## src/rtl/shift_reg_pkg.sv

```systemverilog
// Shared definitions for the shift-register serial link (transmitter and future receiver blocks).
package shift_reg_pkg;

    localparam logic [1:0] IDLE  = 2'd0;
    localparam logic [1:0] SHIFT = 2'd1;
    localparam logic [1:0] PAR   = 2'd2;

    localparam int WIDTH_MIN = 2;
    localparam int WIDTH_MAX = 32;

endpackage

```

## src/rtl/shift_reg_piso_tx_if.sv

```systemverilog
// Load handshake and serial output bundle of the PISO transmitter.
interface shift_reg_piso_tx_if #(
    parameter int WIDTH = 4
);
    logic [WIDTH-1:0] DIN;
    logic             LOAD;
    logic             READY;
    logic             DOUT;
    logic             DVALID;
    logic             DONE;

    modport master (
        output DIN, LOAD,
        input  READY, DOUT, DVALID, DONE
    );

    modport slave (
        input  DIN, LOAD,
        output READY, DOUT, DVALID, DONE
    );
endinterface

```

## src/rtl/shift_reg_bit_counter.sv

```systemverilog
// Loadable down-counter with terminal-count flag; holds at zero instead of wrapping.
module shift_reg_bit_counter #(
    parameter int CNT_W = 2
) (
    input  logic             CLK,
    input  logic             nCLR,
    input  logic             load,
    input  logic [CNT_W-1:0] load_val,
    input  logic             dec,
    output logic             tc
);
    logic [CNT_W-1:0] cnt;

    always_ff @(posedge CLK or negedge nCLR) begin
        if (!nCLR) begin
            cnt <= '0;
        end else if (load) begin
            cnt <= load_val;
        end else if (dec && (cnt != '0)) begin
            cnt <= cnt - 1'b1;
        end
    end

    assign tc = (cnt == '0);
endmodule

```

## src/rtl/shift_reg_piso_tx.sv

```systemverilog
// Parallel-in serial-out transmitter, MSB first, with ready/valid load handshake.
// Define SHIFT_REG_PISO_PARITY_EN to append one even-parity bit after the data.
module shift_reg_piso_tx
    import shift_reg_pkg::*;
#(
    parameter int WIDTH = 4
) (
    input  logic               CLK,
    input  logic               nCLR,
    shift_reg_piso_tx_if.slave bus
);
    localparam int CNT_W = $clog2(WIDTH);

    if (WIDTH < WIDTH_MIN || WIDTH > WIDTH_MAX) begin : g_bad_width
        $error("shift_reg_piso_tx: WIDTH out of range");
    end

    logic [1:0]       state;
    logic [WIDTH-1:0] shreg;
    logic             cnt_tc;
    logic             accept;
    logic             shifting;

    assign accept   = (state == IDLE) && bus.LOAD;
    assign shifting = (state == SHIFT);

    shift_reg_bit_counter #(
        .CNT_W (CNT_W)
    ) u_bit_cnt (
        .CLK      (CLK),
        .nCLR     (nCLR),
        .load     (accept),
        .load_val (CNT_W'(WIDTH - 1)),
        .dec      (shifting),
        .tc       (cnt_tc)
    );

    always_ff @(posedge CLK or negedge nCLR) begin
        if (!nCLR) begin
            state <= IDLE;
            shreg <= '0;
        end else begin
            case (state)
                IDLE: begin
                    if (bus.LOAD) begin
                        state <= SHIFT;
                        shreg <= bus.DIN;
                    end
                end
                SHIFT: begin
                    shreg <= {shreg[WIDTH-2:0], 1'b0};
                    if (cnt_tc) begin
`ifdef SHIFT_REG_PISO_PARITY_EN
                        state <= PAR;
`else
                        state <= IDLE;
`endif
                    end
                end
`ifdef SHIFT_REG_PISO_PARITY_EN
                PAR:     state <= IDLE;
`endif
                default: state <= IDLE;
            endcase
        end
    end

`ifdef SHIFT_REG_PISO_PARITY_EN
    // Parity latched at acceptance so live DIN never leaks into the frame.
    logic par_q;

    always_ff @(posedge CLK or negedge nCLR) begin
        if (!nCLR) begin
            par_q <= 1'b0;
        end else if (accept) begin
            par_q <= ^bus.DIN;
        end
    end

    assign bus.DOUT   = shifting ? shreg[WIDTH-1] : ((state == PAR) && par_q);
    assign bus.DVALID = shifting || (state == PAR);
    assign bus.DONE   = (state == PAR);
`else
    assign bus.DOUT   = shifting && shreg[WIDTH-1];
    assign bus.DVALID = shifting;
    assign bus.DONE   = shifting && cnt_tc;
`endif

    assign bus.READY = (state == IDLE);
endmodule

```

## src/flat_wrapper.sv

```systemverilog
// flat-port wrapper written by rule: the top's interface ports become plain ports
module shift_reg_piso_tx_flat import shift_reg_pkg::*;
#(
    parameter int WIDTH = 4
)
  (CLK, nCLR, bus_DIN, bus_LOAD, bus_READY, bus_DOUT, bus_DVALID, bus_DONE);
  shift_reg_piso_tx_if #(.WIDTH(WIDTH)) bus_i ();
  input  logic CLK;
  input  logic nCLR;
  input wire logic [$bits(bus_i.DIN)-1:0] bus_DIN;
  input wire logic [$bits(bus_i.LOAD)-1:0] bus_LOAD;
  output wire logic [$bits(bus_i.READY)-1:0] bus_READY;
  output wire logic [$bits(bus_i.DOUT)-1:0] bus_DOUT;
  output wire logic [$bits(bus_i.DVALID)-1:0] bus_DVALID;
  output wire logic [$bits(bus_i.DONE)-1:0] bus_DONE;
  assign bus_i.DIN = bus_DIN;
  assign bus_i.LOAD = bus_LOAD;
  assign bus_READY = bus_i.READY;
  assign bus_DOUT = bus_i.DOUT;
  assign bus_DVALID = bus_i.DVALID;
  assign bus_DONE = bus_i.DONE;
  shift_reg_piso_tx #(.WIDTH(WIDTH)) u_core (.CLK(CLK), .nCLR(nCLR), .bus(bus_i));
endmodule
```

## config.mk

```make
export PLATFORM = ihp-sg13g2
export DESIGN_NAME = shift_reg_piso_tx_flat
export DESIGN_NICKNAME = d
export VERILOG_FILES = /design/src/rtl/shift_reg_pkg.sv /design/src/rtl/shift_reg_piso_tx_if.sv /design/src/rtl/shift_reg_bit_counter.sv /design/src/rtl/shift_reg_piso_tx.sv /design/src/flat_wrapper.sv
export SDC_FILE = /design/constraint.sdc
export NUM_CORES = 1
export LEC_CHECK = 0
export BUFFER_PORTS_ARGS = -buffer_cell sg13g2_buf_1
export CORE_AREA = 30 30 93 96
export DETAILED_ROUTE_END_ITERATION = 8
export DIE_AREA = 0 0 123 126
export PLACE_DENSITY = 0.3
export SLEW_MARGIN = 10
export SYNTH_ARGS = -nofsm -noshare
export SYNTH_HDL_FRONTEND = slang
export SYNTH_SLANG_ARGS = --single-unit
```

## constraint.sdc

```tcl
create_clock -name CLK -period 1.1 [get_ports CLK]
set_clock_uncertainty 0.1 [all_clocks]
set_input_delay 0.165 -clock CLK [delete_from_list [all_inputs] [get_ports CLK]]
set_output_delay 0.165 -clock CLK [all_outputs]
set_load 0.02 [all_outputs]
```

==> results of run 1 <==
-- final cells by class --
type	count	area share [%]
flip-flops and latches	7	49.9
clock buffers	3	3.96
clock inverters	1	0.792
inverters	1	0.792
repair buffers	11	11.6
multi-input cells	20	33.0
-- registers in the layout, indices dropped and copies added, names as in the netlist --
register,count
u_core.state,1
u_core.shreg,4
u_core.u_bit_cnt.cnt,2
-- kinds of logic (layout without fill, tap and decap cells) --
| kind of cell | Yosys count | after routing | synth area share [%] |
|---|---|---|---|
| buf+inv | 2 | 16 | 4.85 |
| compound gates | 4 | 4 | 6.06 |
| flops | 7 | 7 | 57.3 |
| mux | 6 | 6 | 18.2 |
| simple gates | 10 | 10 | 13.6 |
-- per-layer routing --
metal | global-route usage, % | vias to the layer above
Metal1 | - | 133
Metal5 | 0 | -
Metal4 | 0 | 0
Metal3 | 2.50 | 0
Metal2 | 2.66 | 114
-- cells in the mapped netlist (all sizes together) --
cell type / number
a21oi: 3
nor3: 2
nand2: 2
mux2: 6
nor2: 3
and2: 1
inv: 1
dfrbpq: 7
nand2b: 2
buf: 1
o21ai: 1
-- worst max path at each step --
stage / to / start / slack (ps)
detailed placement: u_core.shreg[2]$_DFFE_PN0P_ / bus_LOAD / 210
global route: bus_DONE / u_core.state[0]$_DFFE_PN0P_ / 2
finish: bus_DONE / u_core.state[0]$_DFFE_PN0P_ / 110
floorplan: bus_DONE / u_core.state[0]$_DFFE_PN0P_ / 80
global placement: bus_DONE / u_core.state[0]$_DFFE_PN0P_ / 240
CTS: bus_DONE / u_core.state[0]$_DFFE_PN0P_ / 70
-- power by group --
group | internal, mW | switching [mW]
Combinational | 0.118 | 0.135
Clock | 0.0567 | 0.0622
Sequential | 0.488 | 0.0451
-- per-stage QoR --
step                      instances  worst slack, ps
after global placement           39              244
after CTS                        43             65.2
after global routing             43             2.37
final                            43              110
after floorplan                  29             81.0
after detailed placement         39              213
-- tightest hold or removal path, delay by kind of cell --
kind	cells	cell delay (ps)
buffers and inverters	1	50
AO/OA/AOI/OAI	1	50
AND/OR/NAND/NOR	1	30
==> metrics.md, run 1 <==
| Metric | Value |
|---|---|
| Power per cell area | `1320 nW/um2` |
| DR WL Metal3 | `654 um` |
| R2R setup slack | `390 ps` |
| Fin crit share | `90.0%` |
| Post-route ant nets | `0` |
| Num rows | `17` |
| R2R cell count | `3` |
| Reg2reg start | `u_core.state[0]$_DFFE_PN0P_` |
| Leading area contributor after synthesis | `dfrbpq_1` |
| Pleak | `206 nW` |
| 1st-iter DRT viols | `8` |
| Die W | `123 um` |
| Clock slew at reported path FFs | `50 ps` |
| Fmax | `roughly 1000 MHz` |
| Worst Hold Class | `in2reg` |
| Routed Metal2 length | `608 um` |
| # H-tree levels | `1` |
| Final worst path period need | `990 ps` |
| Required time worst endpoint | `between 800 and 900 ps` |
| Die Ht | `~130 um` |
| Post-synthesis sequential area ratio | `between 50% and 60%` |
| Post-cts sizing count | `0` |
| Starting Density | `14.9%` |
| Synthesized Nets | `36` |
| Most frequent cells in the layout | `buf_1, dfrbpq_1, mux2_1` |
| Post-synth top area share | `a little under three fifths` |
| Delay-heaviest family, CP | `buffers and inverters` |
| CTS Buf Count | `3` |
| Crit path DAT | `730 ps` |
| Final Hold Fails | `0` |
| Sum of negative setup slack | `0 ps` |
| Worst-path cell chain | `inv_1 > nor3_1 > buf_1` |
| Relative slew slack | `91.8%` |
| TritonRoute pass-1 iters | `2` |
| Post-DP Area | `655 um2` |
| Area added between synthesis and finish | `14.8%` |
| DRC violations left | `0` |
| Critical path peak fanout | `5` |
| FF+latch count, synth | `7` |
| Top sig layer | `Metal3` |
| Final nets | `51` |
| Antenna Cells | `0` |
| Buffers and inverters on the worst path | `2` |
| IO buf count | `10` |
| Initial antenna violation count | `0` |
| Hold depth | `3` |
| First-pass GRT wire length | `1940 um` |
| Total track usage | `1.29%` |
| Vias per inst | `between 5 and 6` |
| Share of cells above drive strength 1 | `around 7%` |
| Max Slew Vio Count | `0` |
| GPL Wtd Cong | `0.499` |
| Setup CP Type | `reg2out` |
| Grt total ovfl | `0` |
| Clock Sink Count | `7` |
| Synth unique cells | `11` |
| Maximum buffer depth of the clock tree | `2` |
| Main area contributors after synthesis | `dfrbpq_1, mux2_1, a21oi_1, buf_8, nor2_1` |
| Largest net degree at the start of global routing | `9` |
| Hold path endpoint | `u_core.shreg[0]$_DFFE_PN0P_` |
| Storage cell area | `between 300 and 400 um2` |
| Post-synthesis cell area | `599 um2` |
| Total number of vias | `247` |
| Core Util, Final | `between 10% and 20%` |
| Vias in the first global route | `273` |
| Post-CTS setup buffer count | `0` |
| RSZ-0062 raised after global routing | `false` |
| Fill cell count | `305` |
| WP depth | `3` |
| Commonest non-fill, non-tap cell in the layout | `buf_1` |
| Max-fanout violation count | `0` |
| IO Pins | `11` |
| Worst Setup End Kind | `output port` |
| Die area | `about 15000 um2` |
| Routed WL | `1260 um` |
| Crit start category | `flip-flop` |
| Ys Warns | `1` |
| Syn Inst Count | `29` |
| Worst-margin pin slew | `between 200 and 250 ps` |
| Hold_sp | `bus_DIN[0]` |
| CP max stage delay | `200 ps` |
| Critical path's slowest cell | `dfrbpq_1` |
| CTS Hold Buffers Added | `0` |
| Skew-Pair Late Insertion Delay | `approximately 150 ps` |
| Status | `finished clean` |
| Max-Cap Viols | `0` |
| Final hold slack | `76.4 ps` |
| Clock root buffer master | `buf_2` |
| Final instance area | `688 um2` |
| DR WL Metal4 | `0 um` |
| Worst R2R End | `u_core.u_bit_cnt.cnt[0]$_DFFE_PN0P_` |
| Power, Total | `0.905 mW` |
| Core outline area | `4010 um2` |
| Multi-input logic area | `227 um2` |
| # setup viols final | `0` |
| Synth Area per Inst | `~21 um2` |
| Well Taps | `0` |
| CTS tree | `done` |
| Peak supply drop | `0.00402 V` |
| DR WL/cell | `a little under 30 um` |
(Power assumes the default switching activity.)
==> run 2, diff against run 1 <==
CORE_AREA = 20 20 83 86   (was 30 30 93 96)
DIE_AREA = 0 0 103 106   (was 0 0 123 126)
HOLD_SLACK_MARGIN = 0.02   (was unset)
==> metrics.md, run 2 (synthesis results as in run 1) <==
| Metric | Value |
|---|---|
| Largest Register | `u_core.shreg (unchanged)` |
| Max-Cap Viols | `0 (unchanged)` |
| Max-fanout violation count | `0 (unchanged)` |
| Total number of vias | `241 (was 247)` |
| GR Util Metal3 | `3.42% (was 2.50%)` |
| Fin crit share | `90.5% (was 90.0%)` |
| IO Pins | `11 (unchanged)` |
| Required time worst endpoint | `830 ps (about the same)` |
| Multi-input logic area | `227 um2 (unchanged)` |
| Fmax | `1000 MHz (was 1010 MHz)` |
| GR Metal2 Demand/Resource | `3.45% (was 2.66%)` |
| TritonRoute pass-1 iters | `3 (was 2)` |
| CP max stage delay | `200 ps (about the same)` |
| Setup CP Type | `reg2out (unchanged)` |
| Power, Total | `0.901 mW (was 0.905 mW)` |
| Setup WS pre-CTS | `233 ps (was 213 ps)` |
| Sum of negative setup slack | `0 ps (unchanged)` |
| Starting Density | `15.9% (was 14.9%)` |
| Post-route ant nets | `0 (unchanged)` |
| Core Util, Final | `18.2% (was 17.1%)` |
| Grt total ovfl | `0 (unchanged)` |
| Worst R2R End | `u_core.u_bit_cnt.cnt[0]$_DFFE_PN0P_ (unchanged)` |
| R2R setup slack | `370 ps (was 390 ps)` |
| Final nets | `51 (unchanged)` |
| Final Hold Fails | `0 (unchanged)` |
| Vias per inst | `5.60 (was 5.74)` |
| CTS tree | `done (unchanged)` |
| Hold path endpoint | `u_core.shreg[0]$_DFFE_PN0P_ (unchanged)` |
| Status | `finished clean (unchanged)` |
| Logic pwr share | `27.6% (was 28.0%)` |
| Routed WL | `1110 um (was 1260 um)` |
| Crit start category | `flip-flop (unchanged)` |
| Relative slew slack | `91.5% (was 91.8%)` |
| Num rows | `16 (was 17)` |
| DRC violations left | `0 (unchanged)` |
| R2R cell count | `3 (unchanged)` |
| First-pass GRT wire length | `1850 um (was 1940 um)` |
| Clock Power Share | `13.3% (was 13.1%)` |
| # H-tree levels | `1 (unchanged)` |
| CP startpoint | `u_core.state[0]$_DFFE_PN0P_ (unchanged)` |
| Final critical-path setup slack | `104 ps (was 110 ps)` |
| Core outline area | `3770 um2 (was 4010 um2)` |
| # setup viols final | `0 (unchanged)` |
| Post-cts sizing count | `0 (unchanged)` |
| Share of cells above drive strength 1 | `6.98% (unchanged)` |
| Critical path peak fanout | `5 (unchanged)` |
| 1st-iter DRT viols | `12 (was 8)` |
| CTS Hold Buffers Added | `0 (unchanged)` |
| IO buf count | `10 (unchanged)` |
| Max Slew Vio Count | `0 (unchanged)` |
| Total track usage | `1.72% (was 1.29%)` |
| Delay-heaviest family, CP | `buffers and inverters (unchanged)` |
| Die W | `103 um (was 123 um)` |
| Final worst path period need | `996 ps (was 990 ps)` |
| Crit path DAT | `730 ps (about the same)` |
| Worst-path cell chain | `inv_1 > nor3_1 > buf_1 (unchanged)` |
| Worst-margin pin slew | `214 ps (was 206 ps)` |
| Share of power burned in registers | `59.1% (was 58.8%)` |
| Hold_sp | `bus_DIN[0] (unchanged)` |
| Post-CTS setup buffer count | `0 (unchanged)` |
| GPL Wtd Cong | `0.479 (was 0.499)` |
| Clock slew at reported path FFs | `50 ps (about the same)` |
| Critical path's slowest cell | `dfrbpq_1 (unchanged)` |
| Die Ht | `106 um (was 126 um)` |
| Number of flip-flops in the largest register | `4 (unchanged)` |
| Int Pwr | `0.662 mW (about the same)` |
| Worst Setup End Kind | `output port (unchanged)` |
| Storage cell area | `343 um2 (unchanged)` |
| Placed instance count | `39 (unchanged)` |
| Sw Share | `26.5% (was 26.8%)` |
| Buffers and inverters on the worst path | `2 (unchanged)` |
| Area added between synthesis and finish | `14.8% (unchanged)` |
| Maximum buffer depth of the clock tree | `2 (unchanged)` |
| Largest registers in the final layout | `u_core.shreg: 4 flops, u_core.u_bit_cnt.cnt: 2 flops, u_core.state: 1 flops (unchanged)` |
| Most frequent cells in the layout | `buf_1, dfrbpq_1, mux2_1 (unchanged)` |
| NetSw | `0.239 mW (was 0.243 mW)` |
| Power per cell area | `1310 nW/um2 (was 1320 nW/um2)` |
| Hold depth | `3 (unchanged)` |
| Skew-Pair Late Insertion Delay | `150 ps (about the same)` |
| Well Taps | `0 (unchanged)` |
| Largest net degree at the start of global routing | `9 (unchanged)` |
| Clock Sink Count | `7 (unchanged)` |
| Antenna Cells | `0 (unchanged)` |
| DR WL/cell | `25.8 um (was 29.3 um)` |
| Clock root buffer master | `buf_2 (unchanged)` |
| Vias in the first global route | `301 (was 273)` |
| Post-DP HPWL | `about 900 um` |
| Commonest non-fill, non-tap cell in the layout | `buf_1 (unchanged)` |
| Fill cell count | `282 (was 305)` |
| Die area | `10900 um2 (was 15500 um2)` |
| Worst Hold Class | `in2reg (unchanged)` |
| CTS Buf Count | `3 (unchanged)` |
| Reg2reg start | `u_core.state[0]$_DFFE_PN0P_ (unchanged)` |
| GRT busiest layer | `Metal2 (unchanged)` |
| Pleak | `193 nW (was 206 nW)` |
| Finished Layout Cells | `43 (unchanged)` |
| Initial antenna violation count | `0 (unchanged)` |
| GR Layer Usage Metal4 | `0% (unchanged)` |
| Peak supply drop | `0.00316 V (was 0.00402 V)` |
| RSZ-0062 raised after global routing | `false (unchanged)` |
## run 2: worst max-delay path by stage
stage / slack (ps) / cells after the start / end
floorplan: 80 / 2 / bus_DONE
global placement: 250 / 3 / u_core.shreg[3]$_DFFE_PN0P_
detailed placement: 230 / 3 / u_core.shreg[2]$_DFFE_PN0P_
CTS: 70 / 3 / bus_DONE
global route: 20 / 3 / bus_DONE
finish: 100 / 3 / bus_DONE
## run 2: metrics by stage
stage / hold slack, ps / cell area, um2
floorplan: 162 / 599
global placement: 201 / 655
detailed placement: 200 / 655
CTS: 65.8 / 688
global route: 77.3 / 688
finish: 71.9 / 688
## run 2: power groups by stage
stage	clock, mW	combinational (mW)	sequential (mW)
after floorplan	0	0.163	0.548
after global placement	0	0.257	0.539
after detailed placement	0	0.255	0.539
after CTS	0.125	0.257	0.533
after global routing	0.135	0.279	0.545
final	0.120	0.249	0.532
## run 2: final cells by class
cell class | instances | share of cell area [%]
Clock inverter | 1 | 0.792
Inverter | 1 | 0.792
Clock buffer | 3 | 3.96
Multi-Input combinational cell | 20 | 33.0
Timing Repair Buffer | 11 | 11.6
Sequential cell | 7 | 49.9
## run 2: worst min-delay path, cell delays in order
cell,delay (ps)
buf_1,50
nand2_1,30
a21oi_1,50
## run 2: metal layers
| layer | vias to the layer above | routed length (um) |
|---|---|---|
| Metal4 | 0 | 0 |
| Metal2 | 110 | 492 |
| Metal1 | 131 | - |
| Metal3 | 0 | 617 |
| Metal5 | - | 0 |
==> run 3, diff against run 2 <==
CTS_BUF_LIST = sg13g2_buf_8   (was unset)
clock period = 1.17 ns   (was 1.1 ns; I/O delays follow)
==> metrics.md, run 3 (synthesis results as in run 1) <==
| Metric | Value |
|---|---|
| Hold depth | `3 (unchanged)` |
| Crit path DAT | `690 ps (was 730 ps)` |
| Core outline area | `3770 um2 (unchanged)` |
| Sw Share | `23.7% (was 26.5%)` |
| Reg2reg start | `u_core.state[0]$_DFFE_PN0P_ (unchanged)` |
| Maximum buffer depth of the clock tree | `2 (unchanged)` |
| Total number of vias | `245 (was 241)` |
| R2R cell count | `3 (unchanged)` |
| Initial antenna violation count | `0 (unchanged)` |
| GPL Wtd Cong | `0.479 (unchanged)` |
| Critical path's slowest cell | `dfrbpq_1 (unchanged)` |
| CTS tree | `done (unchanged)` |
| CP max stage delay | `190 ps (was 200 ps)` |
| Grt total ovfl | `0 (unchanged)` |
| # setup viols final | `0 (unchanged)` |
| Multi-input logic area | `227 um2 (unchanged)` |
| Pleak | `191 nW (was 193 nW)` |
| Setup CP Type | `reg2out (unchanged)` |
| Worst-path cell chain | `inv_1 > nor3_1 > buf_1 (unchanged)` |
| Share of cells above drive strength 1 | `6.98% (unchanged)` |
| Clock Power Share | `26.3% (was 13.3%)` |
| CTS Buf Count | `3 (unchanged)` |
| Clock root buffer master | `buf_8 (was buf_2)` |
| Share of power burned in registers | `50.3% (was 59.1%)` |
| Max-fanout violation count | `0 (unchanged)` |
| Storage cell area | `343 um2 (unchanged)` |
| 1st-iter DRT viols | `13 (was 12)` |
| Commonest non-fill, non-tap cell in the layout | `buf_1 (unchanged)` |
| Largest Register | `u_core.shreg (unchanged)` |
| IO buf count | `10 (unchanged)` |
| DR WL/cell | `25.6 um (was 25.8 um)` |
| Final worst path period need | `964 ps` |
| Most frequent cells in the layout | `buf_1, dfrbpq_1, mux2_1 (unchanged)` |
| Delay-heaviest family, CP | `buffers and inverters (unchanged)` |
| Max-Cap Viols | `0 (unchanged)` |
| Total track usage | `1.72% (unchanged)` |
| Fill cell count | `281 (was 282)` |
| Fin crit share | `about 82%` |
| First-pass GRT wire length | `1850 um (unchanged)` |
| Relative slew slack | `91.5% (about the same)` |
| Vias in the first global route | `300 (was 301)` |
| Skew-Pair Late Insertion Delay | `120 ps (was 150 ps)` |
| Number of flip-flops in the largest register | `4 (unchanged)` |
| Crit start category | `flip-flop (unchanged)` |
| CTS Hold Buffers Added | `0 (unchanged)` |
| Setup WS pre-CTS | `292 ps (was 233 ps)` |
| Hold path endpoint | `u_core.shreg[0]$_DFFE_PN0P_ (unchanged)` |
| Area added between synthesis and finish | `22.1% (was 14.8%)` |
| Fmax | `1040 MHz` |
| Final nets | `51 (unchanged)` |
| Power per cell area | `1370 nW/um2 (was 1310 nW/um2)` |
| Post-DP HPWL | `878 um (unchanged)` |
| Die W | `103 um (unchanged)` |
| Worst Hold Class | `in2reg (unchanged)` |
| Logic pwr share | `23.4% (was 27.6%)` |
| Starting Density | `15.9% (unchanged)` |
| Routed WL | `1100 um (was 1110 um)` |
| DRC violations left | `0 (unchanged)` |
| Clock slew at reported path FFs | `20 ps (was 50 ps)` |
| # H-tree levels | `1 (unchanged)` |
| IO Pins | `11 (unchanged)` |
| Num rows | `16 (unchanged)` |
| Final Hold Fails | `0 (unchanged)` |
| Post-route ant nets | `0 (unchanged)` |
| Critical path peak fanout | `5 (unchanged)` |
| Worst Setup End Kind | `output port (unchanged)` |
| Post-cts sizing count | `0 (unchanged)` |
| Vias per inst | `5.70 (was 5.60)` |
| Required time worst endpoint | `890 ps (was 830 ps)` |
| Die area | `10900 um2 (unchanged)` |
| Antenna Cells | `0 (unchanged)` |
| TritonRoute pass-1 iters | `2 (was 3)` |
| Largest net degree at the start of global routing | `9 (unchanged)` |
| Sum of negative setup slack | `0 ps (unchanged)` |
| Worst-margin pin slew | `213 ps (was 214 ps)` |
| NetSw | `0.237 mW (was 0.239 mW)` |
| Clock Sink Count | `7 (unchanged)` |
| Die Ht | `106 um (unchanged)` |
| Peak supply drop | `0.00327 V (was 0.00316 V)` |
| Worst R2R End | `u_core.u_bit_cnt.cnt[0]$_DFFE_PN0P_ (unchanged)` |
| Int Pwr | `0.763 mW (was 0.662 mW)` |
| Buffers and inverters on the worst path | `2 (unchanged)` |
| Final critical-path setup slack | `206 ps (was 104 ps)` |
| Post-CTS setup buffer count | `0 (unchanged)` |
| R2R setup slack | `450 ps (was 370 ps)` |
| Hold_sp | `bus_DIN[0] (unchanged)` |
| Status | `finished clean (unchanged)` |
| Max Slew Vio Count | `0 (unchanged)` |
| Largest registers in the final layout | `u_core.shreg: 4 flops, u_core.u_bit_cnt.cnt: 2 flops, u_core.state: 1 flops (unchanged)` |
| Well Taps | `0 (unchanged)` |
| RSZ-0062 raised after global routing | `false (unchanged)` |
run 3: layer usage:
metal / up-vias / wire length (um) / part of all wire [%] / track usage [%]
Metal5: - / 0 / 0 / 0
Metal1: 133 / - / - / -
Metal4: 0 / 0 / 0 / 0
Metal3: 0 / 610 / 55 / 3.42
Metal2: 112 / 492 / 45 / 3.45
run 3: how the worst max path moves through the flow:
stage,slack (ps),to,from,depth (start not counted)
final,210,bus_DONE,u_core.state[0]$_DFFE_PN0P_,3
after global routing,130,bus_DONE,u_core.state[0]$_DFFE_PN0P_,3
after CTS,180,bus_DONE,u_core.state[0]$_DFFE_PN0P_,3
after detailed placement,290,u_core.shreg[2]$_DFFE_PN0P_,bus_LOAD,3
after global placement,310,u_core.shreg[3]$_DFFE_PN0P_,bus_LOAD,3
after floorplan,140,bus_DONE,u_core.state[0]$_DFFE_PN0P_,2
run 3: worst min-delay path, delay by kind of cell:
kind | cells | cell delay (ps)
AOI/OAI and AO/OA | 1 | 50
and+or+nand+nor | 1 | 30
buffers and inverters | 1 | 50
run 3: power by group through the flow:
stage	Clock, mW	Sequential [mW]	Combinational, mW
5_1_grt	0.280	0.515	0.262
4_1_cts	0.270	0.504	0.241
3_3_place_gp	0	0.506	0.242
2_1_floorplan	0	0.515	0.153
3_5_place_dp	0	0.506	0.240
6_report	0.263	0.503	0.234
run 3: area by class of cell:
type	count	area share (%)
Timing Repair Buffer	11	10.9
Clock buffer	3	9.68
Inverter	1	0.744
Multi-Input combinational cell	20	31.0
Clock inverter	1	0.744
Sequential cell	7	46.9
run 3: stage by stage:
step	std cells	util [%]	power (mW)	instance area, um2	hold slack (ps)
after floorplan	29	-	0.668	599	173
after global placement	39	17.4	0.748	655	201
after detailed placement	39	17.4	0.746	655	200
after CTS	43	19.4	1.02	731	117
after global routing	43	19.4	1.06	731	136
final	43	19.4	1.00	731	119
